`src/rtl/mux_n_pipe.sv`:
```
//==============================================================================
// Module   : mux_n_pipe
// Purpose  : Registered N-way datapath selector behind a 2-entry skid buffer
//            with a valid/ready handshake. Out-of-range selects return
//            DEFAULT_VAL, flag the beat, and bump a saturating error counter.
// Revision : 1.0 - initial release
//==============================================================================
`timescale 1ns/1ps
`default_nettype none

module mux_n_pipe #(
    parameter int                WIDTH       = 32,
    parameter int                CHANNELS    = 3,
    parameter int                SEL_W       = 2,
    parameter logic [WIDTH-1:0]  DEFAULT_VAL = '0
) (
    input  logic                        clk,
    input  logic                        rst_n,
    input  logic                        in_valid,
    output logic                        in_ready,
    input  logic [SEL_W-1:0]            sel,
    input  logic [CHANNELS*WIDTH-1:0]   data_in,
    output logic                        out_valid,
    input  logic                        out_ready,
    output logic [WIDTH-1:0]            data_out,
    output logic [SEL_W-1:0]            sel_out,
    output logic                        sel_err,
    input  logic                        clr_err,
    output logic [15:0]                 err_count
);

    // Channel count widened by one bit so sel can be compared without truncation
    localparam logic [SEL_W:0] c_chanCount = (SEL_W+1)'(CHANNELS);
    localparam logic [15:0]    c_errMax    = 16'hFFFF;

    typedef enum logic [1:0] {
        S_EMPTY = 2'd0,
        S_ONE   = 2'd1,
        S_TWO   = 2'd2
    } stateT;

    stateT              r_state;
    stateT              w_nextState;
    logic               r_inReady;

    // Main register drives the outputs; skid register holds the overflow beat
    logic [WIDTH-1:0]   r_mainData;
    logic [SEL_W-1:0]   r_mainSel;
    logic               r_mainErr;
    logic [WIDTH-1:0]   r_skidData;
    logic [SEL_W-1:0]   r_skidSel;
    logic               r_skidErr;
    logic [15:0]        r_errCount;

    logic [WIDTH-1:0]   w_chan [CHANNELS];
    logic [WIDTH-1:0]   w_beatData;
    logic               w_beatErr;
    logic               w_accept;
    logic               w_pop;
    logic               w_acceptErr;
    logic               w_loadMainIn;
    logic               w_loadMainSkid;
    logic               w_loadSkid;

    // Unflatten the channel bus
    generate
        for (genvar k = 0; k < CHANNELS; k++) begin : g_chan
            assign w_chan[k] = data_in[k*WIDTH +: WIDTH];
        end
    endgenerate

    assign w_accept    = in_valid & r_inReady;
    assign w_pop       = out_valid & out_ready;
    assign w_beatErr   = ({1'b0, sel} >= c_chanCount);
    assign w_acceptErr = w_accept & w_beatErr;

    // Beat formation: explicit compare loop keeps out-of-range selects off the array index
    always_comb begin
        w_beatData = DEFAULT_VAL;
        for (int k = 0; k < CHANNELS; k++) begin
            if (sel == SEL_W'(k)) begin
                w_beatData = w_chan[k];
            end
        end
    end

    // Next-state and load-enable decode for the skid buffer
    always_comb begin
        w_nextState    = r_state;
        w_loadMainIn   = 1'b0;
        w_loadMainSkid = 1'b0;
        w_loadSkid     = 1'b0;
        case (r_state)
            S_EMPTY: begin
                if (w_accept) begin
                    w_nextState  = S_ONE;
                    w_loadMainIn = 1'b1;
                end
            end
            S_ONE: begin
                if (w_accept && w_pop) begin
                    w_loadMainIn = 1'b1;
                end else if (w_accept) begin
                    w_nextState = S_TWO;
                    w_loadSkid  = 1'b1;
                end else if (w_pop) begin
                    w_nextState = S_EMPTY;
                end
            end
            S_TWO: begin
                if (w_pop) begin
                    w_nextState    = S_ONE;
                    w_loadMainSkid = 1'b1;
                end
            end
            default: begin
                w_nextState = S_EMPTY;
            end
        endcase
    end

    // State register; in_ready is registered from the next state so it has no input path
    always_ff @(posedge clk) begin
        if (!rst_n) begin
            r_state   <= S_EMPTY;
            r_inReady <= 1'b1;
        end else begin
            r_state   <= w_nextState;
            r_inReady <= (w_nextState != S_TWO);
        end
    end

    // Main and skid payload registers
    always_ff @(posedge clk) begin
        if (!rst_n) begin
            r_mainData <= '0;
            r_mainSel  <= '0;
            r_mainErr  <= 1'b0;
            r_skidData <= '0;
            r_skidSel  <= '0;
            r_skidErr  <= 1'b0;
        end else begin
            if (w_loadMainIn) begin
                r_mainData <= w_beatData;
                r_mainSel  <= sel;
                r_mainErr  <= w_beatErr;
            end else if (w_loadMainSkid) begin
                r_mainData <= r_skidData;
                r_mainSel  <= r_skidSel;
                r_mainErr  <= r_skidErr;
            end
            if (w_loadSkid) begin
                r_skidData <= w_beatData;
                r_skidSel  <= sel;
                r_skidErr  <= w_beatErr;
            end
        end
    end

    // Saturating error counter; a clear coinciding with an erroring accept lands on 1
    always_ff @(posedge clk) begin
        if (!rst_n) begin
            r_errCount <= '0;
        end else if (clr_err) begin
            r_errCount <= {15'd0, w_acceptErr};
        end else if (w_acceptErr && (r_errCount != c_errMax)) begin
            r_errCount <= r_errCount + 16'd1;
        end
    end

    assign in_ready  = r_inReady;
    assign out_valid = (r_state != S_EMPTY);
    assign data_out  = r_mainData;
    assign sel_out   = r_mainSel;
    assign sel_err   = r_mainErr;
    assign err_count = r_errCount;

endmodule

`default_nettype wire

```
`config.mk`:
```
export PLATFORM = ihp-sg13g2
export DESIGN_NAME = mux_n_pipe
export DESIGN_NICKNAME = d
export VERILOG_FILES = /design/src/rtl/mux_n_pipe.sv
export SDC_FILE = /design/constraint.sdc
export NUM_CORES = 1
export LEC_CHECK = 0
export ABC_AREA = 1
export ABC_CLOCK_PERIOD_IN_PS = 1400
export BUFFER_PORTS_ARGS = -buffer_cell sg13g2_buf_2
export CORE_UTILIZATION = 52
export CTS_CLUSTER_DIAMETER = 40
export DETAILED_ROUTE_END_ITERATION = 8
export PLACE_DENSITY = 0.79
export SKIP_LAST_GASP = 1
export SLEW_MARGIN = 30
export SYNTH_ARGS = -nofsm -noshare
export SYNTH_HDL_FRONTEND = slang
export SYNTH_SLANG_ARGS = --single-unit
```
`constraint.sdc`:
```
create_clock -name clk -period 1.4 [get_ports clk]
set_input_delay 0.14 -clock clk [delete_from_list [all_inputs] [get_ports clk]]
set_output_delay 0.14 -clock clk [all_outputs]
set_load 0.01 [all_outputs]
```
`ihp-sg13g2_excerpts/config.mk`:
```
# From ihp-sg13g2/config.mk (excerpt)
# The design's config.mk overrides what is set with ?=.
export DONT_USE_CELLS += \
sg13g2_lgcp_1 \
sg13g2_sighold \
sg13g2_slgcp_1 \
sg13g2_dfrbp_2
export MIN_ROUTING_LAYER    ?= Metal2
export MAX_ROUTING_LAYER    ?= Metal5
```
`ihp-sg13g2_excerpts/tech.lef`:
```
# From ihp-sg13g2/lef/sg13g2_tech.lef (excerpt)
LAYER Metal1
  TYPE ROUTING ;
  DIRECTION HORIZONTAL ;
  PITCH 0.42 ;
  WIDTH 0.16 ;
END Metal1
LAYER Metal2
  TYPE ROUTING ;
  DIRECTION VERTICAL ;
  PITCH 0.48 ;
  WIDTH 0.20 ;
END Metal2
LAYER Metal3
  TYPE ROUTING ;
  DIRECTION HORIZONTAL ;
  PITCH 0.42 ;
  WIDTH 0.20 ;
END Metal3
LAYER Metal4
  TYPE ROUTING ;
  DIRECTION VERTICAL ;
  PITCH 0.48 ;
  WIDTH 0.20 ;
END Metal4
LAYER Metal5
  TYPE ROUTING ;
  DIRECTION HORIZONTAL ;
  PITCH 0.42 ;
  WIDTH 0.20 ;
END Metal5
# From ihp-sg13g2/lef/sg13g2_stdcell.lef (excerpt)
SITE CoreSite
  CLASS CORE ;
  SIZE 0.48 BY 3.78 ;
END CoreSite
```
`ihp-sg13g2_excerpts/setRC.tcl`:
```
# From ihp-sg13g2/setRC.tcl (excerpt)
# kohm/um and pF/um, for estimates until the routed wires are extracted.
set_layer_rc -layer Metal2 -resistance 2.53519E-03 -capacitance 1.69121E-04
set_layer_rc -layer Metal3 -resistance 1.54329E-03 -capacitance 1.82832E-04
set_layer_rc -layer Metal4 -resistance 6.31424E-04 -capacitance 1.66454E-04
set_layer_rc -layer Metal5 -resistance 6.84051E-04 -capacitance 8.57431E-05
set_wire_rc -signal -resistance 2.07259E-03 -capacitance 1.73072E-04
set_wire_rc -clock -resistance 2.48603E-03 -capacitance 1.44812E-04
```
`ihp-sg13g2_excerpts/cells.lib`:
```
/* Excerpt of the cell library that the flow read, with its values unchanged. Cells: for some kinds
   of gate, the type with the most total area after synthesis of the first run. Some cells of the
   worst setup path after layout of the first run are included. Delay tables are given for some arcs
   of that path, cut to the rows and columns near its slews and loads. The other tables are samples,
   cut to their first index points. Other cells, attributes and tables are omitted. */
/* ihp-sg13g2/lib/sg13g2_stdcell_typ_1p20V_25C.lib */
library (sg13g2_stdcell_typ_1p20V_25C) {
  delay_model : table_lookup;
  capacitive_load_unit (1,pf);
  leakage_power_unit : "1pW";
  time_unit : "1ns";
  voltage_unit : "1V";
  input_threshold_pct_fall : 50;
  input_threshold_pct_rise : 50;
  nom_temperature : 25;
  nom_voltage : 1.2;
  output_threshold_pct_fall : 50;
  output_threshold_pct_rise : 50;
  slew_lower_threshold_pct_fall : 20;
  slew_lower_threshold_pct_rise : 20;
  slew_upper_threshold_pct_fall : 80;
  slew_upper_threshold_pct_rise : 80;
  operating_conditions (sg13g2_stdcell_typ_1p20V_25C) {
    process : 1;
    temperature : 25;
    voltage : 1.2;
  }
  lu_table_template (TIMING_DELAY_7x7ds1) {
    variable_1 : input_net_transition;
    variable_2 : total_output_net_capacitance;
  }
  power_lut_template (passive_POWER_7x1ds1) {
    variable_1 : input_transition_time;
  }
  cell (sg13g2_a221oi_1) {
    area : 14.5152;
    cell_leakage_power : 157.856;
    pin (Y) {
      direction : "output";
      function : "!((A1*A2)+(B1*B2)+C1)";
    }
    pin (A1) {
      direction : "input";
      capacitance : 0.00296655;
      rise_capacitance : 0.00294125;
      fall_capacitance : 0.00299185;
    }
    pin (A2) {
      direction : "input";
      capacitance : 0.00300247;
      rise_capacitance : 0.00305076;
      fall_capacitance : 0.00295419;
    }
    pin (B1) {
      direction : "input";
      capacitance : 0.00292453;
      rise_capacitance : 0.00291621;
      fall_capacitance : 0.00293285;
    }
    pin (B2) {
      direction : "input";
      capacitance : 0.00302059;
      rise_capacitance : 0.00308525;
      fall_capacitance : 0.00295594;
    }
    pin (C1) {
      direction : "input";
      capacitance : 0.0028559;
      rise_capacitance : 0.00293337;
      fall_capacitance : 0.00277843;
    }
  }
  cell (sg13g2_buf_2) {
    area : 9.072;
    pin (X) {
      direction : "output";
      function : "A";
      timing () {
        related_pin : "A";
        timing_sense : positive_unate;
        timing_type : combinational;
        cell_rise (TIMING_DELAY_7x7ds1) {
          index_1 ("0.0186, 0.0966, 0.174");
          index_2 ("0.001, 0.0468");
          values ( \
            "0.0560683, 0.126202", \
            "0.0935084, 0.164723", \
            "0.117733, 0.190429" \
          );
        }
      }
    }
    pin (A) {
      direction : "input";
      capacitance : 0.00261926;
      rise_capacitance : 0.002663;
      fall_capacitance : 0.00257552;
    }
  }
  cell (sg13g2_dfrbpq_1) {
    area : 48.9888;
    cell_leakage_power : 510.516;
    pin (Q) {
      direction : "output";
      function : "IQ";
      timing () {
        related_pin : "CLK";
        timing_sense : non_unate;
        timing_type : rising_edge;
        cell_rise (TIMING_DELAY_7x7ds1) {
          index_1 ("0.0186, 0.0966");
          index_2 ("0.001, 0.0234");
          values ( \
            "0.156312, 0.221556", \
            "0.193883, 0.259702" \
          );
        }
      }
    }
    pin (CLK) {
      direction : "input";
      capacitance : 0.00276968;
      rise_capacitance : 0.00296935;
      fall_capacitance : 0.00253673;
      internal_power () {
        rise_power (passive_POWER_7x1ds1) {
          index_1 ("0.0186, 0.0966");
          values ( \
            "0.0110468, 0.0106605" \
          );
        }
      }
    }
    pin (D) {
      direction : "input";
      capacitance : 0.00141962;
      rise_capacitance : 0.00140953;
      fall_capacitance : 0.00142972;
    }
    pin (RESET_B) {
      direction : "input";
      capacitance : 0.00508666;
      rise_capacitance : 0.00509659;
      fall_capacitance : 0.00507838;
    }
    ff (IQ,IQN) {
      clear : "RESET_B'";
      clocked_on : "CLK";
      next_state : "D";
    }
  }
  cell (sg13g2_inv_1) {
    area : 5.4432;
    pin (Y) {
      direction : "output";
      function : "!(A)";
      timing () {
        related_pin : "A";
        timing_sense : negative_unate;
        timing_type : combinational;
        cell_rise (TIMING_DELAY_7x7ds1) {
          index_1 ("0.0186, 0.0966");
          index_2 ("0.001, 0.0234");
          values ( \
            "0.0205647, 0.0848969", \
            "0.0398334, 0.127379" \
          );
        }
      }
    }
    pin (A) {
      direction : "input";
      capacitance : 0.00286745;
      rise_capacitance : 0.0029192;
      fall_capacitance : 0.00281571;
    }
  }
  cell (sg13g2_nand2b_1) {
    area : 9.072;
    cell_leakage_power : 128.618;
    pin (Y) {
      direction : "output";
      function : "!(!A_N*B)";
      timing () {
        related_pin : "A_N";
        timing_sense : positive_unate;
        timing_type : combinational;
        cell_fall (TIMING_DELAY_7x7ds1) {
          index_1 ("0.0186, 0.0966");
          index_2 ("0.001, 0.0234");
          values ( \
            "0.0626503, 0.158686", \
            "0.0948581, 0.191487" \
          );
        }
      }
    }
    pin (A_N) {
      direction : "input";
      capacitance : 0.00224218;
      rise_capacitance : 0.0022721;
      fall_capacitance : 0.00221226;
    }
    pin (B) {
      direction : "input";
      capacitance : 0.00302537;
      rise_capacitance : 0.00314371;
      fall_capacitance : 0.00290704;
    }
  }
  cell (sg13g2_nor2_1) {
    area : 7.2576;
    cell_leakage_power : 82.9235;
    pin (Y) {
      direction : "output";
      function : "!(A+B)";
      timing () {
        related_pin : "B";
        timing_sense : negative_unate;
        timing_type : combinational;
        cell_rise (TIMING_DELAY_7x7ds1) {
          index_1 ("0.0186, 0.0966");
          index_2 ("0.001, 0.0234");
          values ( \
            "0.0354437, 0.167884", \
            "0.0583183, 0.203188" \
          );
        }
      }
    }
    pin (A) {
      direction : "input";
      capacitance : 0.00304068;
      rise_capacitance : 0.00301218;
      fall_capacitance : 0.00306918;
    }
    pin (B) {
      direction : "input";
      capacitance : 0.00291906;
      rise_capacitance : 0.00299277;
      fall_capacitance : 0.00284534;
    }
  }
  cell (sg13g2_o21ai_1) {
    area : 9.072;
    cell_leakage_power : 126.64;
    pin (Y) {
      direction : "output";
      function : "!((A1+A2)*B1)";
    }
    pin (A1) {
      direction : "input";
      capacitance : 0.00337155;
      rise_capacitance : 0.00346418;
      fall_capacitance : 0.00327892;
    }
    pin (A2) {
      direction : "input";
      capacitance : 0.0033406;
      rise_capacitance : 0.00352754;
      fall_capacitance : 0.00315366;
    }
    pin (B1) {
      direction : "input";
      capacitance : 0.00320963;
      rise_capacitance : 0.00329962;
      fall_capacitance : 0.00311964;
    }
  }
}
```
== After elaboration in Yosys (flattened, before gate mapping) ==
Cells that the tools add are included.
Operators by class
  add/subtract/negate cells: 1
  magnitude comparators: 1
  eq/ne operators: 6
  muxes and demuxes: 24
  bitwise logic cells: 4
  reduce and logical (&&, ||, !) cells: 8
Operators by type and width (count)
  32-bit 2-to-1 mux: 5
  16-bit by 1-bit adder with 16-bit output, second input constant: 1
  16-bit != test, second input constant: 1
  2-bit 2-to-1 mux: 7
  1-bit 2-to-1 mux: 10
  2-bit case mux with 3 select lines: 1
  2-bit nonzero test: 3
  2-bit by 1-bit == test with 1-bit output, second input constant: 2
  2-bit == test, second input constant: 2
  2-bit zero test: 2
  1-bit AND: 3
  2-bit greater-or-equal comparator, second input constant: 1
  1-bit logical AND: 2
  2-bit != test, second input constant: 1
  1-bit case mux with 2 select lines: 1
  2-bit OR reduction: 1
  1-bit inverter: 1
Storage, ports and cells
  flip-flop bits (word level): 89
  bits of input ports: 103
  output and inout port bits: 53
  logic and storage cells: 54

== Logic depth before layout (Yosys ltp) ==
Gate-level depths: netlist of the first run.
  depth after elaboration: 7
  gate-level depth with buffers: 10
  gate-level depth less buffers: 10

== Worst setup path after synthesis of the first run ==
OpenSTA, ideal clock, no wires.
  kind: register to register
  start point: reg r_errCount[0] (netlist: err_count[0])
  end point: reg r_errCount[4] (netlist: err_count[4])
  setup time: 0.121 ns
  data arrival time: 1.096 ns
  required time: 1.279 ns
  slack: 0.183 ns
  cell stages (with the launch flop): 11
  path buffers: 1
  period minus slack after synthesis: 1.217 ns
  path through: dfrbpq_1 nand2_2 nor2b_2 nand4_1 nor3_2 nand3_1 nand2_2 buf_8 nor2b_2 nand2b_1 nor2_1
Between the ends
  longest elaborated chain between the ends: 2
  elaborated cells between the ends (all ways): 3
  those cells by class: 1 x add/sub; 1 x eq/ne; 1 x reduce/logical
RTL lines
  start: declaration: RTL line 53  | logic [15:0] r_errCount;
  start signal: assignment: RTL line 165  | r_errCount <= {15'd0, w_acceptErr};
  start signal: assignment: RTL line 167  | r_errCount <= r_errCount + 16'd1;
  branches (longest 2 deep; another with 16-bit by 1-bit adder with 16-bit output)
Several ways; the timed one is not identified.
A chain may end at the register's enable or synchronous reset.

== Final worst setup path of the first run ==
  start point: reg r_errCount[5] (netlist: err_count[5])
  end point: reg r_errCount[3] (netlist: err_count[3])
Between the ends
  longest elaborated chain between the ends: 2
RTL lines
  16-bit != test: RTL line 166  | end else if (w_acceptErr && (r_errCount != c_errMax)) begin
  1-bit logical AND: RTL line 166
No other way between the ends.

== The excerpt's cells in the synthesized netlist of the first run ==
Instances and area
  dfrbpq_1: count 89, total area 4360.0 sq um
  a221oi_1: count 60, total area 870.9 sq um
  o21ai_1: count 66, total area 598.8 sq um
  nor2_1: count 42, total area 304.8 sq um
  nand2b_1: count 31, total area 281.2 sq um
  inv_1: count 47, total area 255.8 sq um
  buf_2: count 3, total area 27.2 sq um
  types not in the excerpt (15): count 182, total area 1620.0 sq um
  all cells: count 520, total area 8318.8 sq um

== Worst setup path after layout of the first run, arc by arc ==
With extracted wires. A load is pins plus wire; the timer also models wire resistance, so a delay can differ from the table's value at that load.
Launch
  kind: register to register
  launch clock arrival: 0.3336 ns
Arc by arc
  dfrbpq_1: pins CLK -> Q, edges rise -> rise, wire delay to the input 0.0000 ns, input slew 0.0346 ns, fanout 4, output load 0.0156 pF, cell delay 0.2064 ns
  nand2_1: pins A -> Y, edges rise -> fall, wire delay to the input 0.0001 ns, input slew 0.0714 ns, fanout 2, output load 0.0102 pF, cell delay 0.0892 ns
  inv_1: pins A -> Y, edges fall -> rise, wire delay to the input 0.0001 ns, input slew 0.0750 ns, fanout 1, output load 0.0040 pF, cell delay 0.0455 ns
  nand4_1: pins C -> Y, edges rise -> fall, wire delay to the input 0.0000 ns, input slew 0.0350 ns, fanout 2, output load 0.0119 pF, cell delay 0.1714 ns
  nor3_2: pins B -> Y, edges fall -> rise, wire delay to the input 0.0002 ns, input slew 0.1621 ns, fanout 3, output load 0.0121 pF, cell delay 0.1547 ns
  nand3_1: pins C -> Y, edges rise -> fall, wire delay to the input 0.0001 ns, input slew 0.1203 ns, fanout 2, output load 0.0120 pF, cell delay 0.1590 ns
  nand2_2: pins A -> Y, edges fall -> rise, wire delay to the input 0.0001 ns, input slew 0.1234 ns, fanout 4, output load 0.0212 pF, cell delay 0.0854 ns
  buf_2: pins A -> X, edges rise -> rise, wire delay to the input 0.0003 ns, input slew 0.0693 ns, fanout 3, output load 0.0124 pF, cell delay 0.0979 ns
  nor2b_1: pins A -> Y, edges rise -> fall, wire delay to the input 0.0001 ns, input slew 0.0375 ns, fanout 2, output load 0.0067 pF, cell delay 0.0417 ns
  nand2b_1: pins A_N -> Y, edges fall -> fall, wire delay to the input 0.0000 ns, input slew 0.0340 ns, fanout 1, output load 0.0041 pF, cell delay 0.0825 ns
  nor2_1: pins B -> Y, edges fall -> rise, wire delay to the input 0.0000 ns, input slew 0.0526 ns, fanout 1, output load 0.0034 pF, cell delay 0.0602 ns
At the end point
  data arrival time: 1.5288 ns
  required time: 1.6125 ns
  slack: 0.0837 ns

==> impl_metrics.csv, run 1 <==
group,metric,value,unit
outcome,run_status,"complete, but fails checks",
outcome,violated_checks,"max-fanout violations",
sta,f_max,760,MHz
layout,sequential_cell_area,4360,µm²
sta,drv_fanout,1,
cts,worst_setup_hold_path_clk_slew,30,ps
route,drt-total-wl,20000,µm
placement,dpl.hpwl,16400,µm
yosys,avgSynthCellArea,16.0,µm²
sta,skew_final,5.06,ps
layout,design.final.nets,921,
grt,first_global_vias,4712,
layout,multi_input_comb_area,3370,µm²
placement,port_buffers,155,
yosys,synthesis.yosys.warnings,1,
setup_path,cpPeakStageDelay,210,ps
layout,drive_above_1_share,23.7,%
route,detailedRoute.firstPassIterationCount,4,
sta,timing.slew.headroom,90.2,%
grt,grt_max_degree,17,
route,routedWlPerCell,24.3,µm
layout,fillCellCount,755,
cts,cts_sinks,89,
sta,slew_violations,0,
yosys,synth_top_area_share,52.4,%
sta,setup_viol,0,
cts,ctsHtreeMaxLevel,4,
layout,n_antenna_cell,0,
floorplan,floorplan.initialDensity,53.0,%
cts,worstSkewPairLatency,340,ps
yosys,synthCells,520,
yosys,synth.most_common_cell,"dfrbpq_1",
cts,tritoncts,"done",
sta,min_period,1320,ps
floorplan,floorplan.rows,33,
floorplan,die_outline_width,161,µm
sta,final_hold_viol_count,0,
yosys,synthFlopType,"dfrbpq_1",
sta,period_share,94.0,%
placement,placedCellCount,791,
power_and_ir_drop,static-leakage-power,350,nW
setup_path,crit_path_end_kind,"flip-flop",
floorplan,floorplan.io_pins,156,
setup_path,path_cells,"nand2_1, inv_1, nand4_1, nor3_2, nand3_1, nand2_2, buf_2, nor2b_1, nand2b_1, nor2_1",
route,metal3RoutedLength,8640,µm
setup_path,worst_ep_required_time,1610,ps
floorplan,chipHeight,161,µm
setup_path,path_delay_family,"simple AND/OR/NAND/NOR gates",
setup_path,worstPathArrival,1530,ps
route,postRouteAntennaNets,0,
setup_path,worstSetupPathType,"flip-flop to flip-flop",
route,metal4WireLength,590,µm
yosys,synth.largest_area_cell,"dfrbpq_1",
setup_path,critical_path.slowest_cell,"dfrbpq_1",
grt,first_pass_grt_wire_length,30900,µm
yosys,yosys.cell_types.count,22,
yosys,synthTopCellsByCount,"dfrbpq_1 (89), o21ai_1 (66), a221oi_1 (60)",
flow_run,max_cap_violations,0,
cts,cts_inserted_buffers,17,
route,drt-vias-per-instance,5.68,
setup_path,critPathBufInv,2,
layout,layout.cells.non_filler,823,
grt,grt_use_total,10.3,%
floorplan,tap-cell-count,0,
route,detailroute.via_count,4675,
route,post-route-drc-count,0,
route,drt-initial-drc-count,320,
setup_path,timing.critical_path.from_type,"flip-flop",
yosys,postSynthRegisterBits,89,
yosys,synth_sequential_area_ratio,52.4,%
yosys,synth_top_cells_by_area,"dfrbpq_1 (52%), a221oi_1 (10%), o21ai_1 (7.2%), a21oi_1 (5.8%), nor2_1 (3.7%)",
floorplan,design.die.area,26100,µm²
grt,grt_antenna_before_repair,0,
setup_path,path_max_fanout,4,
placement,globalplace.congestion,0.566,
grt,globalRouteOverflowTotal,0,
floorplan,placeableCoreArea,15700,µm²
yosys,synthesis.area,8320,µm²
power_and_ir_drop,power.density_cell_area,518,nW/µm²
cts,clk_path_buf_depth,2,
route,detail_route.wirelength.metal2,10800,µm
sta,final_layout_setup_total_negative_slack,0,ps
layout,syn2layout_area_growth,33.2,%
cts,clock_tree.root_cell,"buf_4",
sta,max_slew.worst_pin.slew,245,ps
worst_hold_path,hold_path_class,"input pin to flip-flop",
power_and_ir_drop,peakVddDrop,10.5,mV
[stage by stage]
stage / hold WS, ps / setup slack, ps / power, mW / cell area [µm²] / utilization, %
global placement: 281 / 137 / 4.21 / 10600 / 67.3
CTS: 0.231 / 13.2 / 5.74 / 11000 / 70.1
global route: 0.561 / -46.0 / 5.93 / 11100 / 70.6
floorplan: 254 / 183 / 3.95 / 8960 / -
finish: 12.1 / 83.7 / 5.73 / 11100 / 70.6
detailed placement: 285 / 24.3 / 4.23 / 10600 / 67.3
[final timing paths]
| path | startpoint | depth (start not counted) | slack, ps | end |
|---|---|---|---|---|
| worst max-delay path | err_count[5] | 10 | 80 | err_count[3] |
| worst max register to register | err_count[5] | 10 | 80 | err_count[3] |
| worst min-delay path | rst_n | 3 | 10 | r_skidData[11] |
| worst min register to register | r_skidSel[0] | 2 | 310 | r_skidSel[0] |
[logic make-up after synthesis]
| kind of cell | synth area share (%) |
|---|---|
| AO/OA/AOI/OAI | 24.4 |
| AND/OR/NAND/NOR | 15.9 |
| flip-flops | 52.4 |
| buffers and inverters | 7.11 |
| XOR/XNOR | 0.174 |
| other | 0.0872 |
[worst reg2reg max path, delay by kind of cell (launching register included)]
kind                   cells  stage delay [ps]
buffers and inverters      2              150
flip-flops                 1              210
AND/OR/NAND/NOR            8              840
[state kept, by name (all words and copies together) (netlist names)]
name / flops
data_out: 32
r_skidData: 32
err_count: 16
r_skidSel: 2
r_state: 2
sel_out: 2
in_ready: 1
r_skidErr: 1
sel_err: 1
[power by group]
group	internal [mW]	total, mW	switching [mW]
sequential	3.58	3.62	0.0411
combinational	0.258	0.582	0.324
clock	0.877	1.53	0.651
total	4.72	5.73	1.02
[cells in the final DEF (no fill, tap or decap)]
cell type	count
and2_1	26
dfrbpq_2	1
nor3_1	3
nor2b_2	3
buf_1	64
nand4_1	3
buf_2	164
a21oi_1	53
nor2_1	42
xnor2_1	1
nor3_2	2
o21ai_1	66
nand2_2	5
tiehi	89
inv_1	54
a22oi_1	7
a221oi_1	60
dfrbpq_1	88
buf_4	4
dlygate4sd3_1	1
nand2b_1	31
nand2_1	22
buf_8	16
nand3_1	6
nor2b_1	12
[layout make-up]
class / instances / area share, %
repair buffers: 232 / 18.2
inverters: 47 / 2.31
tie cells: 89 / 5.83
multi-input cells: 342 / 30.4
clock buffers: 17 / 3.54
flip-flops and latches: 89 / 39.4
clock inverters: 7 / 0.344
[timing repair]
| action | CTS | global route |
|---|---|---|
| endpoints found under the hold margin | 0 | 1 |
| endpoints found under the setup margin | 3 | 15 |
| pin swaps | 0 | 3 |
| gates resized for setup | 0 | 6 |
| setup buffers | 1 | 6 |
| hold buffers | 0 | 1 |
[layer usage]
metal / share of wire, % / vias up / global-route usage [%]
Metal1: - / 2416 / -
Metal2: 54 / 2113 / 26.7
Metal3: 43 / 142 / 15.7
Metal4: 2.9 / 4 / 0
Metal5: 0.025 / - / 0
No activity file was read; power rests on OpenSTA's default activity.
==> run 2: changes to the inputs <==
ABC_CLOCK_PERIOD_IN_PS = 1360   (was 1400)
CTS_CLUSTER_DIAMETER = not set   (was 40)
clock period = 1.36 ns   (was 1.4 ns; I/O delays follow)
==> run 2 against run 1 <==
Against the previous run: the run still ends with max-fanout violations unresolved; non-clock buffer count grew 4; hold slack gained 40 ps; die area is the same; routed wire length grew 1.8%; critical endpoint is now err_count[9]; register-to-register slack lost 30 ps; largest cell class unchanged; cell count grew 0.49%; highest routed layer is now Metal4.
==> impl_metrics.csv, run 2 (same netlist as run 1, synthesis figures left out) <==
group,metric,value,unit
outcome,run_status,"complete, but fails checks",
outcome,violated_checks,"max-fanout violations",
power_and_ir_drop,power,5.91,mW
floorplan,tap-cell-count,0,
route,detailroute.via_count,4709,
sta,drv_fanout,1,
route,post-route-drc-count,0,
sta,final_hold_viol_count,0,
sta,setup_viol,0,
route,drt-vias-per-instance,5.69,
route,detailedRoute.firstPassIterationCount,4,
grt,grt_antenna_before_repair,0,
route,drt-total-wl,20400,µm
route,metal4WireLength,646,µm
power_and_ir_drop,static-leakage-power,345,nW
layout,design.final.nets,925,
grt,first_pass_grt_wire_length,31300,µm
cts,clk_path_buf_depth,2,
sta,skew_final,8.19,ps
route,postRouteAntennaNets,0,
floorplan,placeableCoreArea,15700,µm²
cts,clock_tree.root_cell,"buf_4",
worst_hold_path,hold_path_class,"input pin to flip-flop",
flow_run,max_cap_violations,0,
layout,drive_above_1_share,25.0,%
grt,first_global_vias,4751,
floorplan,floorplan.rows,33,
placement,globalplace.congestion,0.568,
cts,tritoncts,"done",
floorplan,design.die.area,26100,µm²
placement,pre_cts_ws,20.4,ps
placement,dpl.hpwl,16700,µm
setup_path,setup.reg_to_reg.worst_slack,50,ps
sta,min_period,1310,ps
grt,grt_max_degree,17,
cts,cts_inserted_buffers,17,
cts,cts_sinks,89,
setup_path,worst_ep_required_time,1580,ps
cts,ctsHtreeMaxLevel,4,
sta,slew_violations,0,
sta,f_max,764,MHz
grt,globalRouteOverflowTotal,0,
floorplan,floorplan.initialDensity,53.0,%
floorplan,die_outline_width,161,µm
route,routedWlPerCell,24.6,µm
layout,layout_common_cells,"buf_2 (165), tiehi (89), dfrbpq_1 (81)",
power_and_ir_drop,peakVddDrop,12.0,mV
floorplan,chipHeight,161,µm
setup_path,timing.critical_path.from_type,"flip-flop",
cts,worstSkewPairLatency,340,ps
layout,fillCellCount,752,
setup_path,path_max_fanout,8,
power_and_ir_drop,power.density_cell_area,528,nW/µm²
setup_path,worst_path_most_repeated_cell,"nor2_1",
layout,commonest_non_fill_non_tap_cell_in_the_layout,"buf_2",
sta,unrepaired_setup_endpoints_after_global_routing,"true",
setup_path,crit_path_end_kind,"flip-flop",
layout,final_core_occ,71.4,%
placement,port_buffers,155,
sta,max_slew.worst_pin.slew,336,ps
layout,syn2layout_area_growth,34.5,%
floorplan,floorplan.io_pins,156,
setup_path,path_cells,"nand2_2, nor2b_2, nand4_1, nor3_2, nand3_1, nand2_2, buf_2, nor2_1, nor2_1, nor2_1",
grt,grt_use_total,10.5,%
layout,n_antenna_cell,0,
route,detail_route.wirelength.metal2,10900,µm
setup_path,worstPathArrival,1530,ps
route,drt-initial-drc-count,326,
sta,period_share,96.2,%
route,metal3RoutedLength,8780,µm
setup_path,cpPeakStageDelay,190,ps
sta,timing.slew.headroom,86.6,%
setup_path,worstSetupPathType,"flip-flop to flip-flop",
cts,worst_setup_hold_path_clk_slew,40,ps
setup_path,critical_path.slowest_cell,"dfrbpq_2",
sta,post-route-worst-setup-slack,51.8,ps
==> run 2: cell count changes in the layout (fill, tap and decap cells not counted), moves of 2 or more <==
cell / before / now
dfrbpq_1: 88 / 81
dfrbpq_2: 1 / 8
buf_8: 16 / 21
nand2_1: 22 / 24
nand2_2: 5 / 3
==> run 2: stage by stage <==
step	cell area (µm²)	hold slack (ps)	instances	setup TNS [ps]
floorplan	8960	250	608	0
global placement	10600	279	791	0
global route	11200	22.1	827	-639
CTS	11100	43.1	816	0
detailed placement	10600	286	791	0
finish	11200	51.9	827	0
==> run 2: power breakdown <==
part           total [mW]  internal, mW  switching [mW]
clock network        1.56         0.902           0.659
registers            3.73          3.69          0.0418
logic               0.617         0.278           0.339
==> run 2: timing repair <==
| action | in CTS | in global routing |
|---|---|---|
| setup buffers | 0 | 12 |
| endpoints found under the hold margin | 1 | 0 |
| gates resized for setup | 0 | 12 |
| endpoints found under the setup margin | 0 | 27 |
| hold buffers | 1 | 0 |
==> run 2: final cells by class <==
class / count / area (µm²) / area share, %
Sequential cell: 89 / 4370 / 39.1
Multi-Input combinational cell: 342 / 3370 / 30.1
Timing Repair Buffer: 236 / 2120 / 18.9
Tie cell: 89 / 646 / 5.77
Clock buffer: 17 / 392 / 3.50
Inverter: 47 / 258 / 2.30
Clock inverter: 7 / 38.1 / 0.340
==> run 2: worst paths after layout <==
kind | startpoint | endpoint | cells past startpoint
setup / recovery | err_count[0] | err_count[9] | 10
hold / removal | sel[0] | r_skidSel[0] | 3
setup reg to reg | err_count[0] | err_count[9] | 10
hold reg to reg | r_skidSel[0] | r_skidSel[0] | 2
==> run 2: routing by layer <==
metal / track usage (%) / share of wire, % / up-vias
Metal1: - / - / 2424
Metal5: 0 / 0 / -
Metal2: 26.8 / 54 / 2145
Metal3: 16.3 / 43 / 140
Metal4: 0 / 3.2 / 0
==> run 2: critical path: cells and delay by family (launching register included) <==
kind / cells / cell delay, ps
simple gates: 9 / 870
flops: 1 / 190
buf+inv: 1 / 140
==> run 3: changes to the inputs <==
ABC_AREA = 0   (was 1)
CORE_UTILIZATION = 54   (was 52)
PLACE_DENSITY = 0.8   (was 0.79)
==> run 3 against run 2 <==
Against the previous run: the run still ends with max-fanout violations unresolved; register-to-register slack improved by 60 ps; setup slack improved by 61 ps; largest power group unchanged; critical endpoint is now r_skidData[1]; clock skew decreased by 4.5 ps; sequential power about the same; highest routed layer is now Metal5; non-clock buffer count decreased by 10; core utilization increased by 0.34 points; critical path depth decreased by 4; area after synthesis increased by 14%; design area increased by 8.7%.
==> impl_metrics.csv, run 3 <==
group,metric,value,unit
layout,sequential_cell_area,4360,µm²
floorplan,placeableCoreArea,17000,µm²
setup_path,path_max_fanout,8,
yosys,avgSynthCellArea,16.6,µm²
floorplan,floorplan.io_pins,156,
yosys,synth.largest_area_cell,"dfrbpq_1",
cts,clock_tree.root_cell,"buf_4",
flow_run,max_cap_violations,0,
floorplan,chipHeight,168,µm
yosys,synthTopCellsByCount,"mux2_1 (99), nor2_1 (99), dfrbpq_1 (89)",
sta,final_hold_viol_count,0,
sta,setup_viol,0,
route,drt-initial-drc-count,289,
sta,final_layout_setup_total_negative_slack,0,ps
floorplan,floorplan.initialDensity,56.0,%
yosys,synthesis.yosys.warnings,1,
route,routedWlPerCell,23.9,µm
sta,skew_final,3.74,ps
power_and_ir_drop,power.density_cell_area,499,nW/µm²
yosys,synthesis.area,9500,µm²
setup_path,worst_ep_required_time,1570,ps
outcome,run_status,"complete, but fails checks",
sta,period_share,91.7,%
layout,syn2layout_area_growth,28.0,%
layout,n_antenna_cell,0,
grt,first_global_vias,4834,
cts,worstSkewPairLatency,330,ps
yosys,synth_comb_area_leader,"simple AND/OR/NAND/NOR gates",
floorplan,tap-cell-count,0,
yosys,yosys.cell_types.count,28,
yosys,synth_xor_xnor_area_share,0.153,%
grt,grt_max_degree,17,
cts,cts_sinks,89,
grt,grt_antenna_before_repair,0,
yosys,synth_sequential_area_ratio,45.9,%
placement,pre_cts_ws,63.4,ps
setup_path,worstSetupPathType,"flip-flop to flip-flop",
cts,clk_path_buf_depth,2,
layout,drive_above_1_share,21.7,%
setup_path,worst_r2r_endpoint,"r_skidData[1]",
worst_hold_path,hold_path_class,"input pin to flip-flop",
yosys,synth_compound_area_share,3.78,%
layout,multi_input_comb_area,4710,µm²
route,postRouteAntennaNets,0,
grt,globalRouteOverflowTotal,0,
placement,port_buffers,155,
cts,ctsHtreeMaxLevel,4,
sta,timing.slew.headroom,86.0,%
yosys,post_synth_and_or_nand_nor_area_fraction,26.7,%
route,drt-vias-per-instance,5.48,
yosys,synth.mux.area_fraction,18.9,%
floorplan,design.die.area,28100,µm²
layout,fillCellCount,805,
worst_hold_path,min_from,"rst_n",
yosys,synth_top_area_share,45.9,%
cts,cts_inserted_buffers,17,
sta,post-route-worst-setup-slack,113,ps
layout,layout_common_cells,"buf_2 (164), nor2_1 (99), mux2_1 (99)",
cts,tritoncts,"done",
yosys,synth_top_cells_by_area,"dfrbpq_1 (46%), mux2_1 (19%), nor2_1 (7.6%), nor3_1 (6.5%), nor2b_1 (6.2%)",
layout,commonest_non_fill_non_tap_cell_in_the_layout,"buf_2",
setup_path,timing.critical_path.from_type,"flip-flop",
grt,grt_use_total,9.84,%
grt,first_pass_grt_wire_length,32000,µm
setup_path,crit_path_end_kind,"flip-flop",
layout,design.final.nets,961,
floorplan,die_outline_width,168,µm
route,drt-total-wl,20600,µm
sta,unrepaired_setup_endpoints_after_global_routing,"false",
sta,drv_fanout,1,
floorplan,floorplan.rows,34,
placement,dpl.hpwl,16900,µm
yosys,synthFlopType,"dfrbpq_1",
setup_path,r2r_start,"r_state[0]",
setup_path,cells_on_worst_reg2reg_path,6,
sta,min_period,1250,ps
route,post-route-drc-count,0,
sta,f_max,802,MHz
power_and_ir_drop,static-leakage-power,372,nW
outcome,violated_checks,"max-fanout violations",
placement,globalplace.congestion,0.548,
sta,fin_worst_hold_slack,12.3,ps
route,detailedRoute.firstPassIterationCount,4,
worst_hold_path,worst_hold_path.num_cells,2,
power_and_ir_drop,peakVddDrop,8.97,mV
sta,max_slew.worst_pin.slew,350,ps
yosys,postSynthRegisterBits,89,
setup_path,setup.reg_to_reg.worst_slack,110,ps
worst_hold_path,holdPathEnd,"in_ready",
cts,worst_setup_hold_path_clk_slew,30,ps
yosys,synthCells,571,
setup_path,worstPathArrival,1460,ps
sta,slew_violations,0,
route,detailroute.via_count,4730,
[run 3: power breakdown]
part | switching, mW | internal (mW)
Sequential | 0.0471 | 3.70
Combinational | 0.362 | 0.391
Clock | 0.666 | 0.902
[run 3: metrics by stage]
step,power (mW),instance area (µm²),cells,utilization (%)
after floorplan,4.24,10100,659,-
after global placement,4.50,11700,833,68.8
after detailed placement,4.53,11700,833,68.8
after CTS,6.10,12100,857,71.4
after global routing,6.28,12200,863,71.7
final,6.07,12200,863,71.7
[run 3: worst max path at each step]
stage,from,end,slack [ps],cells after the start
floorplan,in_ready,err_count[11],210,4
global placement,r_state[1],data_out[22],130,5
detailed placement,r_state[1],data_out[23],60,5
CTS,r_state[1],data_out[23],50,5
global route,r_state[0],r_skidData[13],3,6
finish,r_state[0],r_skidData[1],110,6
[run 3: logic make-up (layout without fill, tap and decap cells)]
family / count (synthesis) / after routing
AO/OA/AOI/OAI: 38 / 38
XOR/XNOR: 1 / 1
buffers and inverters: 52 / 256
flip-flops: 89 / 89
multiplexers: 99 / 99
other: 1 / 89
AND/OR/NAND/NOR: 291 / 291
[run 3: critical path: stages (launching register included)]
cell      delay (ps)
dfrbpq_1         210
nand2b_1         150
nor3_1           220
buf_2            170
buf_1            170
nor2b_1          150
nor3_1            50
[run 3: final cells by class]
class	instances	area share, %
multi-input combinational	429	38.7
tie	89	5.31
inverter	6	0.269
clock inverter	7	0.313
timing repair buffer	226	16.3
clock buffer	17	3.22
sequential	89	35.8
[run 3: repair_timing]
action	4_1_cts	5_1_grt
hold buffers	0	0
setup endpoints to repair	0	27
setup buffers	0	6
resized for setup	0	1
[run 3: metal layers]
metal | GRT usage, % | wire length (µm) | vias up
Metal5 | 0 | 6 | -
Metal4 | 0 | 628 | 2
Metal3 | 13.9 | 8110 | 111
Metal2 | 27.0 | 11900 | 2102
Metal1 | - | - | 2515
